**src/rtl/linebuf_scheduler_if.sv**
```systemverilog
// Handshake bundle between the line writer, the scheduler and the line reader.
// The scheduler takes the slave side; the writer/reader environment takes master.
interface linebuf_scheduler_if #(
  parameter int N_BUF  = 2,
  parameter int LINE_W = 11,
  parameter int CNT_W  = 16
);
  localparam int BUF_W = $clog2(N_BUF);

  logic              line_valid;
  logic              frame_valid;
  logic [BUF_W-1:0]  wr_buf;
  logic              rd_valid;
  logic [BUF_W-1:0]  rd_buf;
  logic [LINE_W-1:0] rd_line;
  logic              rd_last;
  logic              rd_done;
  logic [BUF_W:0]    occupancy;
  logic              overflow;
  logic              clr_overflow;
  logic [CNT_W-1:0]  lines_dropped;
  logic [CNT_W-1:0]  frame_cnt;

  modport slave (
    input  line_valid, frame_valid, rd_done, clr_overflow,
    output wr_buf, rd_valid, rd_buf, rd_line, rd_last,
           occupancy, overflow, lines_dropped, frame_cnt
  );

  modport master (
    output line_valid, frame_valid, rd_done, clr_overflow,
    input  wr_buf, rd_valid, rd_buf, rd_line, rd_last,
           occupancy, overflow, lines_dropped, frame_cnt
  );
endinterface

```
**src/rtl/linebuf_scheduler.sv**
```systemverilog
// Ring scheduler for N_BUF line buffers: hands the writer its next buffer and
// queues completed lines (buffer, line index, end-of-frame) for the reader.
module linebuf_scheduler #(
  parameter int N_BUF  = 2,
  parameter int LINE_W = 11,
  parameter int CNT_W  = 16
) (
  input  logic pclk,
  input  logic reset_n,
  linebuf_scheduler_if.slave bus
);
  localparam int BUF_W = $clog2(N_BUF);

  typedef enum logic {S_EMPTY, S_AVAIL} state_t;

  state_t            r_state;
  logic [BUF_W-1:0]  r_wr_buf;
  logic [BUF_W-1:0]  r_head;
  logic [BUF_W-1:0]  r_tail;
  logic [BUF_W:0]    r_occ;
  logic [BUF_W-1:0]  r_rd_buf;
  logic [LINE_W-1:0] r_rd_line;
  logic              r_rd_last;
  logic [LINE_W-1:0] r_line;
  logic              r_overflow;
  logic [CNT_W-1:0]  r_dropped;
  logic [CNT_W-1:0]  r_frame_cnt;

  // Storage has N_BUF slots so the pointers wrap naturally; the full test caps
  // the live entries at N_BUF-1 because the writer always owns one buffer.
  logic [BUF_W-1:0]  r_q_buf  [N_BUF];
  logic [LINE_W-1:0] r_q_line [N_BUF];
  logic              r_q_last [N_BUF];

  logic              w_pop;
  logic              w_full;
  logic              w_push;
  logic              w_drop;
  logic              w_load;
  logic [BUF_W-1:0]  w_next_head;
  logic [BUF_W:0]    w_occ_nxt;
  logic [BUF_W-1:0]  w_head_buf;
  logic [LINE_W-1:0] w_head_line;
  logic              w_head_last;

  function automatic logic [CNT_W-1:0] sat_inc(input logic [CNT_W-1:0] c);
    return (&c) ? c : c + 1'b1;
  endfunction

  assign w_pop       = bus.rd_done && (r_state == S_AVAIL);
  assign w_full      = (r_occ == (BUF_W+1)'(N_BUF - 1));
  assign w_push      = bus.line_valid && (!w_full || w_pop);
  assign w_drop      = bus.line_valid && !w_push;
  assign w_next_head = w_pop ? r_head + 1'b1 : r_head;

  // Head registers only reload when the head entry actually changes, so they
  // stay stable while the reader works and hold their last value once drained.
  assign w_load = w_push ? ((r_occ == '0) || w_pop)
                         : (w_pop && (r_occ > (BUF_W+1)'(1)));

  always_comb begin
    w_occ_nxt = r_occ;
    case ({w_push, w_pop})
      2'b10:   w_occ_nxt = r_occ + 1'b1;
      2'b01:   w_occ_nxt = r_occ - 1'b1;
      default: w_occ_nxt = r_occ;
    endcase
  end

  // The new head is the entry being pushed this cycle when it lands on the
  // slot the head is moving to; otherwise it is already in storage.
  always_comb begin
    w_head_buf  = r_q_buf[w_next_head];
    w_head_line = r_q_line[w_next_head];
    w_head_last = r_q_last[w_next_head];
    if (w_push && (r_tail == w_next_head)) begin
      w_head_buf  = r_wr_buf;
      w_head_line = r_line;
      w_head_last = bus.frame_valid;
    end
  end

  always_ff @(posedge pclk) begin
    if (w_push) begin
      r_q_buf[r_tail]  <= r_wr_buf;
      r_q_line[r_tail] <= r_line;
      r_q_last[r_tail] <= bus.frame_valid;
    end
  end

  always_ff @(posedge pclk or negedge reset_n) begin
    if (!reset_n) begin
      r_state     <= S_EMPTY;
      r_wr_buf    <= '0;
      r_head      <= '0;
      r_tail      <= '0;
      r_occ       <= '0;
      r_rd_buf    <= '0;
      r_rd_line   <= '0;
      r_rd_last   <= 1'b0;
      r_line      <= '0;
      r_overflow  <= 1'b0;
      r_dropped   <= '0;
      r_frame_cnt <= '0;
    end else begin
      case (r_state)
        S_EMPTY: if (w_push) r_state <= S_AVAIL;
        S_AVAIL: if (w_pop && (r_occ == (BUF_W+1)'(1)) && !w_push) r_state <= S_EMPTY;
        default: r_state <= S_EMPTY;
      endcase

      r_occ  <= w_occ_nxt;
      r_head <= w_next_head;
      if (w_push) begin
        r_tail   <= r_tail + 1'b1;
        r_wr_buf <= r_wr_buf + 1'b1;
      end

      if (w_load) begin
        r_rd_buf  <= w_head_buf;
        r_rd_line <= w_head_line;
        r_rd_last <= w_head_last;
      end

      if (bus.frame_valid)     r_line <= '0;
      else if (bus.line_valid) r_line <= r_line + 1'b1;

      if (bus.frame_valid) r_frame_cnt <= r_frame_cnt + 1'b1;

      if (w_drop) begin
        r_overflow <= 1'b1;
        r_dropped  <= sat_inc(r_dropped);
      end else if (bus.clr_overflow) begin
        r_overflow <= 1'b0;
      end
    end
  end

  assign bus.wr_buf        = r_wr_buf;
  assign bus.rd_valid      = (r_state == S_AVAIL);
  assign bus.rd_buf        = r_rd_buf;
  assign bus.rd_line       = r_rd_line;
  assign bus.rd_last       = r_rd_last;
  assign bus.occupancy     = r_occ;
  assign bus.overflow      = r_overflow;
  assign bus.lines_dropped = r_dropped;
  assign bus.frame_cnt     = r_frame_cnt;

endmodule

```
**src/flat_wrapper.sv**
```systemverilog
// flat-port wrapper written by rule: the top's interface ports become plain ports
module linebuf_scheduler_flat 
#(
  parameter int N_BUF  = 2,
  parameter int LINE_W = 11,
  parameter int CNT_W  = 16
)
  (pclk, reset_n, bus_line_valid, bus_frame_valid, bus_rd_done, bus_clr_overflow, bus_wr_buf, bus_rd_valid, bus_rd_buf, bus_rd_line, bus_rd_last, bus_occupancy, bus_overflow, bus_lines_dropped, bus_frame_cnt);
  linebuf_scheduler_if #(.N_BUF(N_BUF), .LINE_W(LINE_W), .CNT_W(CNT_W)) bus_i ();
  input  logic pclk;
  input  logic reset_n;
  input wire logic [$bits(bus_i.line_valid)-1:0] bus_line_valid;
  input wire logic [$bits(bus_i.frame_valid)-1:0] bus_frame_valid;
  input wire logic [$bits(bus_i.rd_done)-1:0] bus_rd_done;
  input wire logic [$bits(bus_i.clr_overflow)-1:0] bus_clr_overflow;
  output wire logic [$bits(bus_i.wr_buf)-1:0] bus_wr_buf;
  output wire logic [$bits(bus_i.rd_valid)-1:0] bus_rd_valid;
  output wire logic [$bits(bus_i.rd_buf)-1:0] bus_rd_buf;
  output wire logic [$bits(bus_i.rd_line)-1:0] bus_rd_line;
  output wire logic [$bits(bus_i.rd_last)-1:0] bus_rd_last;
  output wire logic [$bits(bus_i.occupancy)-1:0] bus_occupancy;
  output wire logic [$bits(bus_i.overflow)-1:0] bus_overflow;
  output wire logic [$bits(bus_i.lines_dropped)-1:0] bus_lines_dropped;
  output wire logic [$bits(bus_i.frame_cnt)-1:0] bus_frame_cnt;
  assign bus_i.line_valid = bus_line_valid;
  assign bus_i.frame_valid = bus_frame_valid;
  assign bus_i.rd_done = bus_rd_done;
  assign bus_i.clr_overflow = bus_clr_overflow;
  assign bus_wr_buf = bus_i.wr_buf;
  assign bus_rd_valid = bus_i.rd_valid;
  assign bus_rd_buf = bus_i.rd_buf;
  assign bus_rd_line = bus_i.rd_line;
  assign bus_rd_last = bus_i.rd_last;
  assign bus_occupancy = bus_i.occupancy;
  assign bus_overflow = bus_i.overflow;
  assign bus_lines_dropped = bus_i.lines_dropped;
  assign bus_frame_cnt = bus_i.frame_cnt;
  linebuf_scheduler #(.N_BUF(N_BUF), .LINE_W(LINE_W), .CNT_W(CNT_W)) u_core (.pclk(pclk), .reset_n(reset_n), .bus(bus_i));
endmodule
```
**config.mk**
```make
export PLATFORM = ihp-sg13g2
export DESIGN_NAME = linebuf_scheduler_flat
export DESIGN_NICKNAME = d
export VERILOG_FILES = /design/src/rtl/linebuf_scheduler_if.sv /design/src/rtl/linebuf_scheduler.sv /design/src/flat_wrapper.sv
export SDC_FILE = /design/constraint.sdc
export NUM_CORES = 1
export LEC_CHECK = 0
export ABC_AREA = 1
export BUFFER_PORTS_ARGS = -buffer_cell sg13g2_buf_4
export CORE_MARGIN = 20
export CORE_UTILIZATION = 55
export DETAILED_ROUTE_END_ITERATION = 7
export PLACE_DENSITY = 0.87
export SLEW_MARGIN = 15
export SYNTH_ARGS = -nofsm -noshare
export SYNTH_HDL_FRONTEND = slang
export SYNTH_SLANG_ARGS = --single-unit
```
**constraint.sdc**
```tcl
create_clock -name pclk -period 3.2 [get_ports pclk]
set_input_delay 0.48 -clock pclk [delete_from_list [all_inputs] [get_ports pclk]]
set_output_delay 0.48 -clock pclk [all_outputs]
set_load 0.05 [all_outputs]
```
==> impl_results.md, run 1 <==
- Max-fanout violation count: 1
- #FFs+latches synth: 89
- CP Capture Type: flip-flop
- Max Clock Freq: ~0.46 GHz
- TAP cells: 0
- Slew Limit Fails: 0
- Clock skew: 0.003004 ns
- Final HPWL DP: 9514 um
- Worst setup SP type: flip-flop
- First-pass GRT wire length: 19870 um
- Hold buffers post-CTS: 0
- Setup slack, reg-to-reg: 1.03 ns
- Cell area after layout: 8894 um^2
- Netlist cell types: 22
- Synth cell count leaders: dfrbpq_1, o21ai_1, nand2_1, nor2_1, inv_1
- Area leader, netlist: dfrbpq_1
- Share of layout cells above drive strength 1: 0.1470
- Starting Density: 0.5657
- Dpl cell area: 8464 um^2
- Fin nets: 559
- YS warnings: 1
- Total power: about 0.0037 W
- DR iter-0 viols: 176
- GRT Total Usage: 0.07119
- Power Density: 420.0 nW/um^2
- DRC viols: 0
- Clk slew on worst S/H paths: 0.03 ns
- CTS Sinks: 89
- DR vias/cell: around 5.9
- Worst vdd ir: roughly 7.3 mV
- R2R Path End: u_core.bus.lines_dropped[13]
- Syn Area/Cell: approximately 17 um^2
- Final setup vio count: 0
- Final period utilization: 0.6767
- Unrepaired setup endpoints after global routing: false
- Worst Hold Slack: 0.2856 ns
- Ports: 56
- Most used DFF post-synth: dfrbpq_1
- Relative slew slack: 0.8484
- Clock Tree Root: buf_4
- Post-synthesis mux area share: 0
- Core Region: 13120 um^2
- Count leader, synth: dfrbpq_1
- Simple-Gate Fraction of Synth Area: 0.2122
- Mapped Cells: 441
- Post-CTS Setup Inserts: 0
- Metal2 Wirelength: 6639 um
- Kind of critical path: reg2reg
- Largest cells by area after synthesis: dfrbpq_1, o21ai_1, nand2_1
- R2R cell count: 10
- WHS Endpoint: u_core.r_q_line[1][2]
- Final Util: 0.6780
- Routed wl Metal3: 5271 um
- I/O Buffers: 55
- Antenna Nets Post-Route: 0
- Initial antenna violation count: 0
- Tmin final: 2.166 ns
- Clock Latency Late Sink: between 0.3 and 0.4 ns
- Hold Path Depth: 2
- Synthesis-to-finish area growth: 19.85%
- PostCTS Resize Cnt: 0
- Hold Path Class: reg2reg
- Reg2reg start: u_core.bus.lines_dropped[0]
- Xor/xnor share of the synthesized area: 0.04694
- Footprint of the multi-input gates: 2691 um^2
- Hold path start: u_core.r_q_line[1][2]
- Max_cap viols: 0
- Fin. Hold Viols: 0
- Routability cong.: 0.4801
- Routed WL per cell: 22.17 um
- Largest family of logic cells by synthesized area: simple AND/OR/NAND/NOR gates
- Routed WL: about 12000 um
- Row count: 30
- Pleak: about 320 nW
- Ant diodes: 0
- Status: finished with violations
- FF+latch area: between 4000 and 5000 um^2
- Die Span Y: 156.2 um
- Final setup TNS: 0 ns
- Grt ovf: 0
- Vias in the first global route: 3241
- Max Fanout on Critical Path: 8
- CTS H-tree lvls: 4
- Die width: between 150 and 200 um
- Die ar.: ~24000 um^2
- Largest net degree at the start of global routing: 17
- Slew @ Worst Pin: 0.3800 ns
- CTS Buffer Depth: 2
- CTS tree: built
- Worst EP arrival: 2.38 ns
- Failing checks: max-fanout violations
- Seq/Total Area, Yosys: 0.5875
- Worst EP required: between 3 and 4 ns
- Post-Synthesis Cell Area: 7421 um^2
- Metal4 Routed Length: 448 um
- DR vias: roughly 3300
- DRT Pass-1 Iters: 4
- Compound-Gate Fraction of Synth Area: 0.1034
- Post-synth top area share: 0.5875
- Fill cells: 599
- CTS buffer count: 17
[sequential cells by signal, indices dropped and copies added, names as in the netlist]
register and cells:
u_core.bus.rd_line 11, u_core.bus.overflow 1, u_core.bus.frame_cnt 16, u_core.bus.rd_last 1, u_core.r_tail 1, u_core.bus.rd_valid 1
u_core.bus.rd_buf 1, u_core.bus.occupancy 2, u_core.bus.wr_buf 1, u_core.r_q_buf 2, u_core.r_line 11, u_core.bus.lines_dropped 16
u_core.r_head 1, u_core.r_q_line 22, u_core.r_q_last 2
[how the worst max path moves through the flow]
stage | from | endpoint | slack, ns
after global routing | u_core.bus.lines_dropped[0] | u_core.bus.lines_dropped[13] | 0.82
after global placement | bus_frame_valid | u_core.bus.frame_cnt[15] | 1.15
after detailed placement | bus_frame_valid | u_core.bus.frame_cnt[15] | 1.08
after floorplan | bus_frame_valid | u_core.bus.frame_cnt[15] | 1.33
after CTS | u_core.bus.lines_dropped[0] | u_core.bus.lines_dropped[13] | 1.07
final | u_core.bus.lines_dropped[0] | u_core.bus.lines_dropped[13] | 1.03
[through the flow]
step	setup slack [ns]	std cells
3_3_place_gp	1.153	534
3_5_place_dp	1.085	534
2_1_floorplan	1.334	466
5_1_grt	0.8179	558
4_1_cts	1.071	558
6_report	1.034	558
[metal layers]
| layer | GRT usage | up-vias | part of all wire |
|---|---|---|---|
| Metal1 | - | 1722 | - |
| Metal2 | 0.1846 | 1451 | 0.54 |
| Metal3 | 0.1083 | 88 | 0.43 |
| Metal4 | 0.001143 | 4 | 0.036 |
| Metal5 | 0 | - | 0.0011 |
[cells by family (layout without fill, tap and decap cells)]
group                  after synthesis  in the layout
AO/OA/AOI/OAI                       84             84
AND/OR/NAND/NOR                    188            188
XOR/XNOR                            24             24
other                                1             26
buffers and inverters               55            147
flip-flops                          89             89
[critical path: stages (launching register included)]
cell and delay [ns]:
dfrbpq_1 0.24, nand2_2 0.10, nor3_2 0.18, nand4_1 0.28, nor3_2 0.21, nand4_1 0.21
nor3_2 0.15, nand3_1 0.31, buf_1 0.21, nand3_1 0.07, nand2_1 0.07
[placed cells by master, fill, tap and decap left out]
cell,instances
nand4_1,4
nand2_1,57
buf_8,16
nand2_2,4
a22oi_1,1
nand3_1,36
xnor2_1,15
nor2b_2,1
nor2_1,45
buf_1,31
nor3_1,10
o21ai_1,60
nor3_2,5
a21o_1,1
dfrbpq_1,89
a21oi_1,22
nand2b_1,14
inv_1,44
nor2b_1,12
tiehi,26
buf_4,56
xor2_1,9
[cell type report]
class,instances,area share
Multi-Input combinational cell,296,0.3025
Inverter,37,0.02264
Sequential cell,89,0.4902
Tie cell,26,0.02122
Clock buffer,17,0.04406
Clock inverter,7,0.004284
Timing Repair Buffer,86,0.1151
[power breakdown]
group	internal [W]	total, W	switching [W]
clock	0.000383	0.000659	0.000276
sequential	0.00184	0.00196	0.000117
combinational	0.000393	0.00112	0.000728
total	0.00261	0.00374	0.00112
Power figures use the tool's default switching activity.
==> run 2: changes to the inputs <==
ABC_AREA = 0   (was 1)
clock period = 2.05 ns   (was 3.2 ns; I/O delays follow)
==> run 2 against run 1 <==
The flow still finishes with violations (max-fanout violations). Combinational power is 13% higher. Clock power grew 55%. Critical endpoint is now u_core.bus.rd_line[10]. Largest cell class unchanged. Synthesized cell count fell by 19%. Sequential cell count stayed put. Core utilization grew 2.0 points. Area after synthesis down 2.5%. Sequential power up 58%. Fmax rose by 54%.
==> impl_results.md, run 2 <==
- Failing checks: max-fanout violations (unchanged)
- Kind of critical path: reg2reg (unchanged)
- Crit-path cells: nand2_2 -> buf_1 -> a21oi_1 -> nor2b_2 -> buf_1 -> a221oi_1 (was nand2_2 -> nor3_2 -> nand4_1 -> nor3_2 -> nand4_1 -> nor3_2 -> nand3_1 -> buf_1 -> nand3_1 -> nand2_1)
- CP top delay family: compound AO/OA/AOI/OAI gates (was simple AND/OR/NAND/NOR gates)
- First-pass GRT wire length: 19560 um (was 19870 um)
- Post-CTS Setup Inserts: 0 (unchanged)
- Count leader, synth: dfrbpq_1 (unchanged)
- Initial antenna violation count: 0 (unchanged)
- I/O Buffers: 55 (unchanged)
- CTS Sinks: 89 (unchanged)
- Routed WL per cell: 25.55 um (was 22.17 um)
- Power Density: 615.2 nW/um^2 (was 420.0 nW/um^2)
- Ports: 56 (unchanged)
- Synthesis-to-finish area growth: 20.76% (was 19.85%)
- CP most frequent cell: buf_1 (was nor3_2)
- Tmin final: 1.410 ns (was 2.166 ns)
- Syn Area/Cell: 20.33 um^2 (was 16.83 um^2)
- Routability cong.: 0.4981 (was 0.4801)
- Die ar.: 23930 um^2 (was 24380 um^2)
- Netlist cell types: 32 (was 22)
- Grt ovf: 0 (unchanged)
- Ant diodes: 0 (unchanged)
- Slowest CP cell: a21oi_1 (was nand3_1)
- PostCTS Resize Cnt: 0 (unchanged)
- Worst setup SP type: flip-flop (unchanged)
- Commonest non-fill, non-tap cell in the layout: dfrbpq_1 (unchanged)
- Worst EP arrival: 1.61 ns (was 2.38 ns)
- Slew @ Worst Pin: 0.3040 ns (was 0.3800 ns)
- Max Fanout on Critical Path: 8 (unchanged)
- GRT Total Usage: 0.07169 (was 0.07119)
- Seq/Total Area, Yosys: 0.6026 (was 0.5875)
- Most used DFF post-synth: dfrbpq_1 (unchanged)
- Worst vdd ir: 6.697 mV (was 7.338 mV)
- Max_cap viols: 0 (unchanged)
- Final HPWL DP: 9322 um (was 9514 um)
- Antenna Nets Post-Route: 0 (unchanged)
- TAP cells: 0 (unchanged)
- FF+latch area: 4360 um^2 (unchanged)
- Core Region: 12520 um^2 (was 13120 um^2)
- Vias in the first global route: 2984 (was 3241)
- Clk slew on worst S/H paths: 0.04 ns (was 0.03 ns)
- Fill cells: 552 (was 599)
- Hold Path Class: in2reg (was reg2reg)
- CTS H-tree lvls: 4 (unchanged)
- Footprint of the multi-input gates: 2651 um^2 (was 2691 um^2)
- DR vias: 2837 (was 3265)
- DR vias/cell: 5.960 (was 5.851)
- Hold buffers post-CTS: 0 (unchanged)
- Placed Cells: 452 (was 534)
- Starting Density: 0.5778 (was 0.5657)
- Die Span Y: 154.7 um (was 156.2 um)
- CTS Buffer Depth: 2 (unchanged)
- Largest net degree at the start of global routing: 17 (unchanged)
- Final setup TNS: 0 ns (unchanged)
- Leading cell types in the layout, fill and taps excluded: dfrbpq_1, buf_4, nor2_1, mux2_1, inv_1 (was dfrbpq_1, o21ai_1, nand2_1, buf_4, nor2_1)
- Final period utilization: 0.6878 (was 0.6767)
- #FFs+latches synth: 89 (unchanged)
- Clock Latency Late Sink: 0.34 ns (was 0.33 ns)
- Row count: 29 (was 30)
- CTS tree: built (unchanged)
- Worst path buffer plus inverter count: 2 (was 1)
- Fin nets: 477 (was 559)
- Relative slew slack: 0.8788 (was 0.8484)
- Max-fanout violation count: 1 (unchanged)
- DRC viols: 0 (unchanged)
- Number of flip-flops under the largest register name: 22 (unchanged)
- Mapped Cells: 356 (was 441)
- Cell area after layout: 8738 um^2 (was 8894 um^2)
- Post-synth top area share: 0.6026 (was 0.5875)
- Largest Register: u_core.r_q_line (unchanged)
- DR iter-0 viols: 150 (was 176)
- Final setup vio count: 0 (unchanged)
- Unrepaired setup endpoints after global routing: false (unchanged)
- Share of layout cells above drive strength 1: 0.1660 (was 0.1470)
- YS warnings: 1 (unchanged)
- Clock Tree Root: buf_4 (unchanged)
- Dpl cell area: 8308 um^2 (was 8464 um^2)
- Largest cells by area after synthesis: dfrbpq_1, mux2_1, xnor2_1 (was dfrbpq_1, o21ai_1, nand2_1)
- Synth cell count leaders: dfrbpq_1, nor2_1, mux2_1, xnor2_1, inv_1 (was dfrbpq_1, o21ai_1, nand2_1, nor2_1, inv_1)
- Fin. Hold Viols: 0 (unchanged)
- Status: finished with violations (unchanged)
- Die width: 154.7 um (was 156.2 um)
- Slew Limit Fails: 0 (unchanged)
- Final Instance Count excl. Fillers: 476 (was 558)
- Post-Synthesis Cell Area: 7236 um^2 (was 7421 um^2)
- Worst EP required: 2.25 ns (was 3.41 ns)
- Pleak: 297.5 nW (was 322.7 nW)
- Max Clock Freq: 0.7093 GHz (was 0.4618 GHz)
- CTS buffer count: 17 (unchanged)
- Area leader, netlist: dfrbpq_1 (unchanged)
- Routed WL: 12160 um (was 12370 um)
- CP Capture Type: flip-flop (unchanged)
- Clock skew: 0.006616 ns (was 0.003004 ns)
- Worst path max stage delay: 0.24 ns (was 0.31 ns)
- Worst Hold Slack: 0.1211 ns (was 0.2856 ns)
- DRT Pass-1 Iters: 4 (unchanged)
- Total power: 0.005376 W (was 0.003736 W)
run 2: cell types whose count changed after synthesis, moves of 11 or more:
cell | before | now
o21ai_1 | 60 | 15
xnor2_1 | 15 | 26
and2_1 | 0 | 12
inv_1 | 37 | 21
nor2b_1 | 12 | 1
nand3_1 | 36 | 12
nand2_1 | 57 | 20
a221oi_1 | 0 | 13
mux2_1 | 0 | 33
run 2: cells by family after synthesis:
| group | Yosys count | synth area share |
|---|---|---|
| and+or+nand+nor | 124 | 0.1520 |
| DFF | 89 | 0.6026 |
| AOI/OAI and AO/OA | 45 | 0.06745 |
| muxes | 33 | 0.08275 |
| xor gates and xnor gates | 32 | 0.06419 |
| buffers and inverters | 32 | 0.03009 |
| other | 1 | 0.001003 |
run 2: layout make-up:
type / count / area share
multi-input cells: 234 / 0.3034
tie cells: 26 / 0.02159
inverters: 21 / 0.01308
clock buffers: 17 / 0.04485
repair buffers: 82 / 0.1138
flip-flops and latches: 89 / 0.4990
clock inverters: 7 / 0.004360
run 2: metrics by stage:
step	setup WS, ns	utilization
3_5_place_dp	0.4595	0.6634
4_1_cts	0.6307	0.6978
5_1_grt	0.4994	0.6978
3_3_place_gp	0.4996	0.6634
2_1_floorplan	0.7058	-
6_report	0.6401	0.6978
run 2: worst paths after layout:
check	start	endpoint	slack [ns]	depth (start not counted)
max	u_core.bus.rd_valid	u_core.bus.rd_line[10]	0.64	6
min	bus_frame_valid	u_core.bus.frame_cnt[0]	0.12	2
max reg2reg	u_core.bus.rd_valid	u_core.bus.rd_line[10]	0.64	6
min reg2reg	u_core.bus.frame_cnt[15]	u_core.bus.frame_cnt[15]	0.28	1
max in group asynchronous	reset_n	u_core.bus.rd_buf	1.32	3
min in group asynchronous	reset_n	u_core.bus.lines_dropped[11]	0.18	1
run 2: layer usage:
metal	vias up	wire length (um)	GRT usage
Metal1	1497	-	-
Metal2	1272	6679	0.1873
Metal3	68	5220	0.1089
Metal4	0	263	0
Metal5	-	0	0
run 2: power breakdown:
| part | switching (W) | total, W | internal (W) |
|---|---|---|---|
| logic | 0.000763 | 0.00126 | 0.000501 |
| clock network | 0.000420 | 0.00102 | 0.000598 |
| registers | 0.000212 | 0.00309 | 0.00288 |
| total | 0.00139 | 0.00538 | 0.00398 |
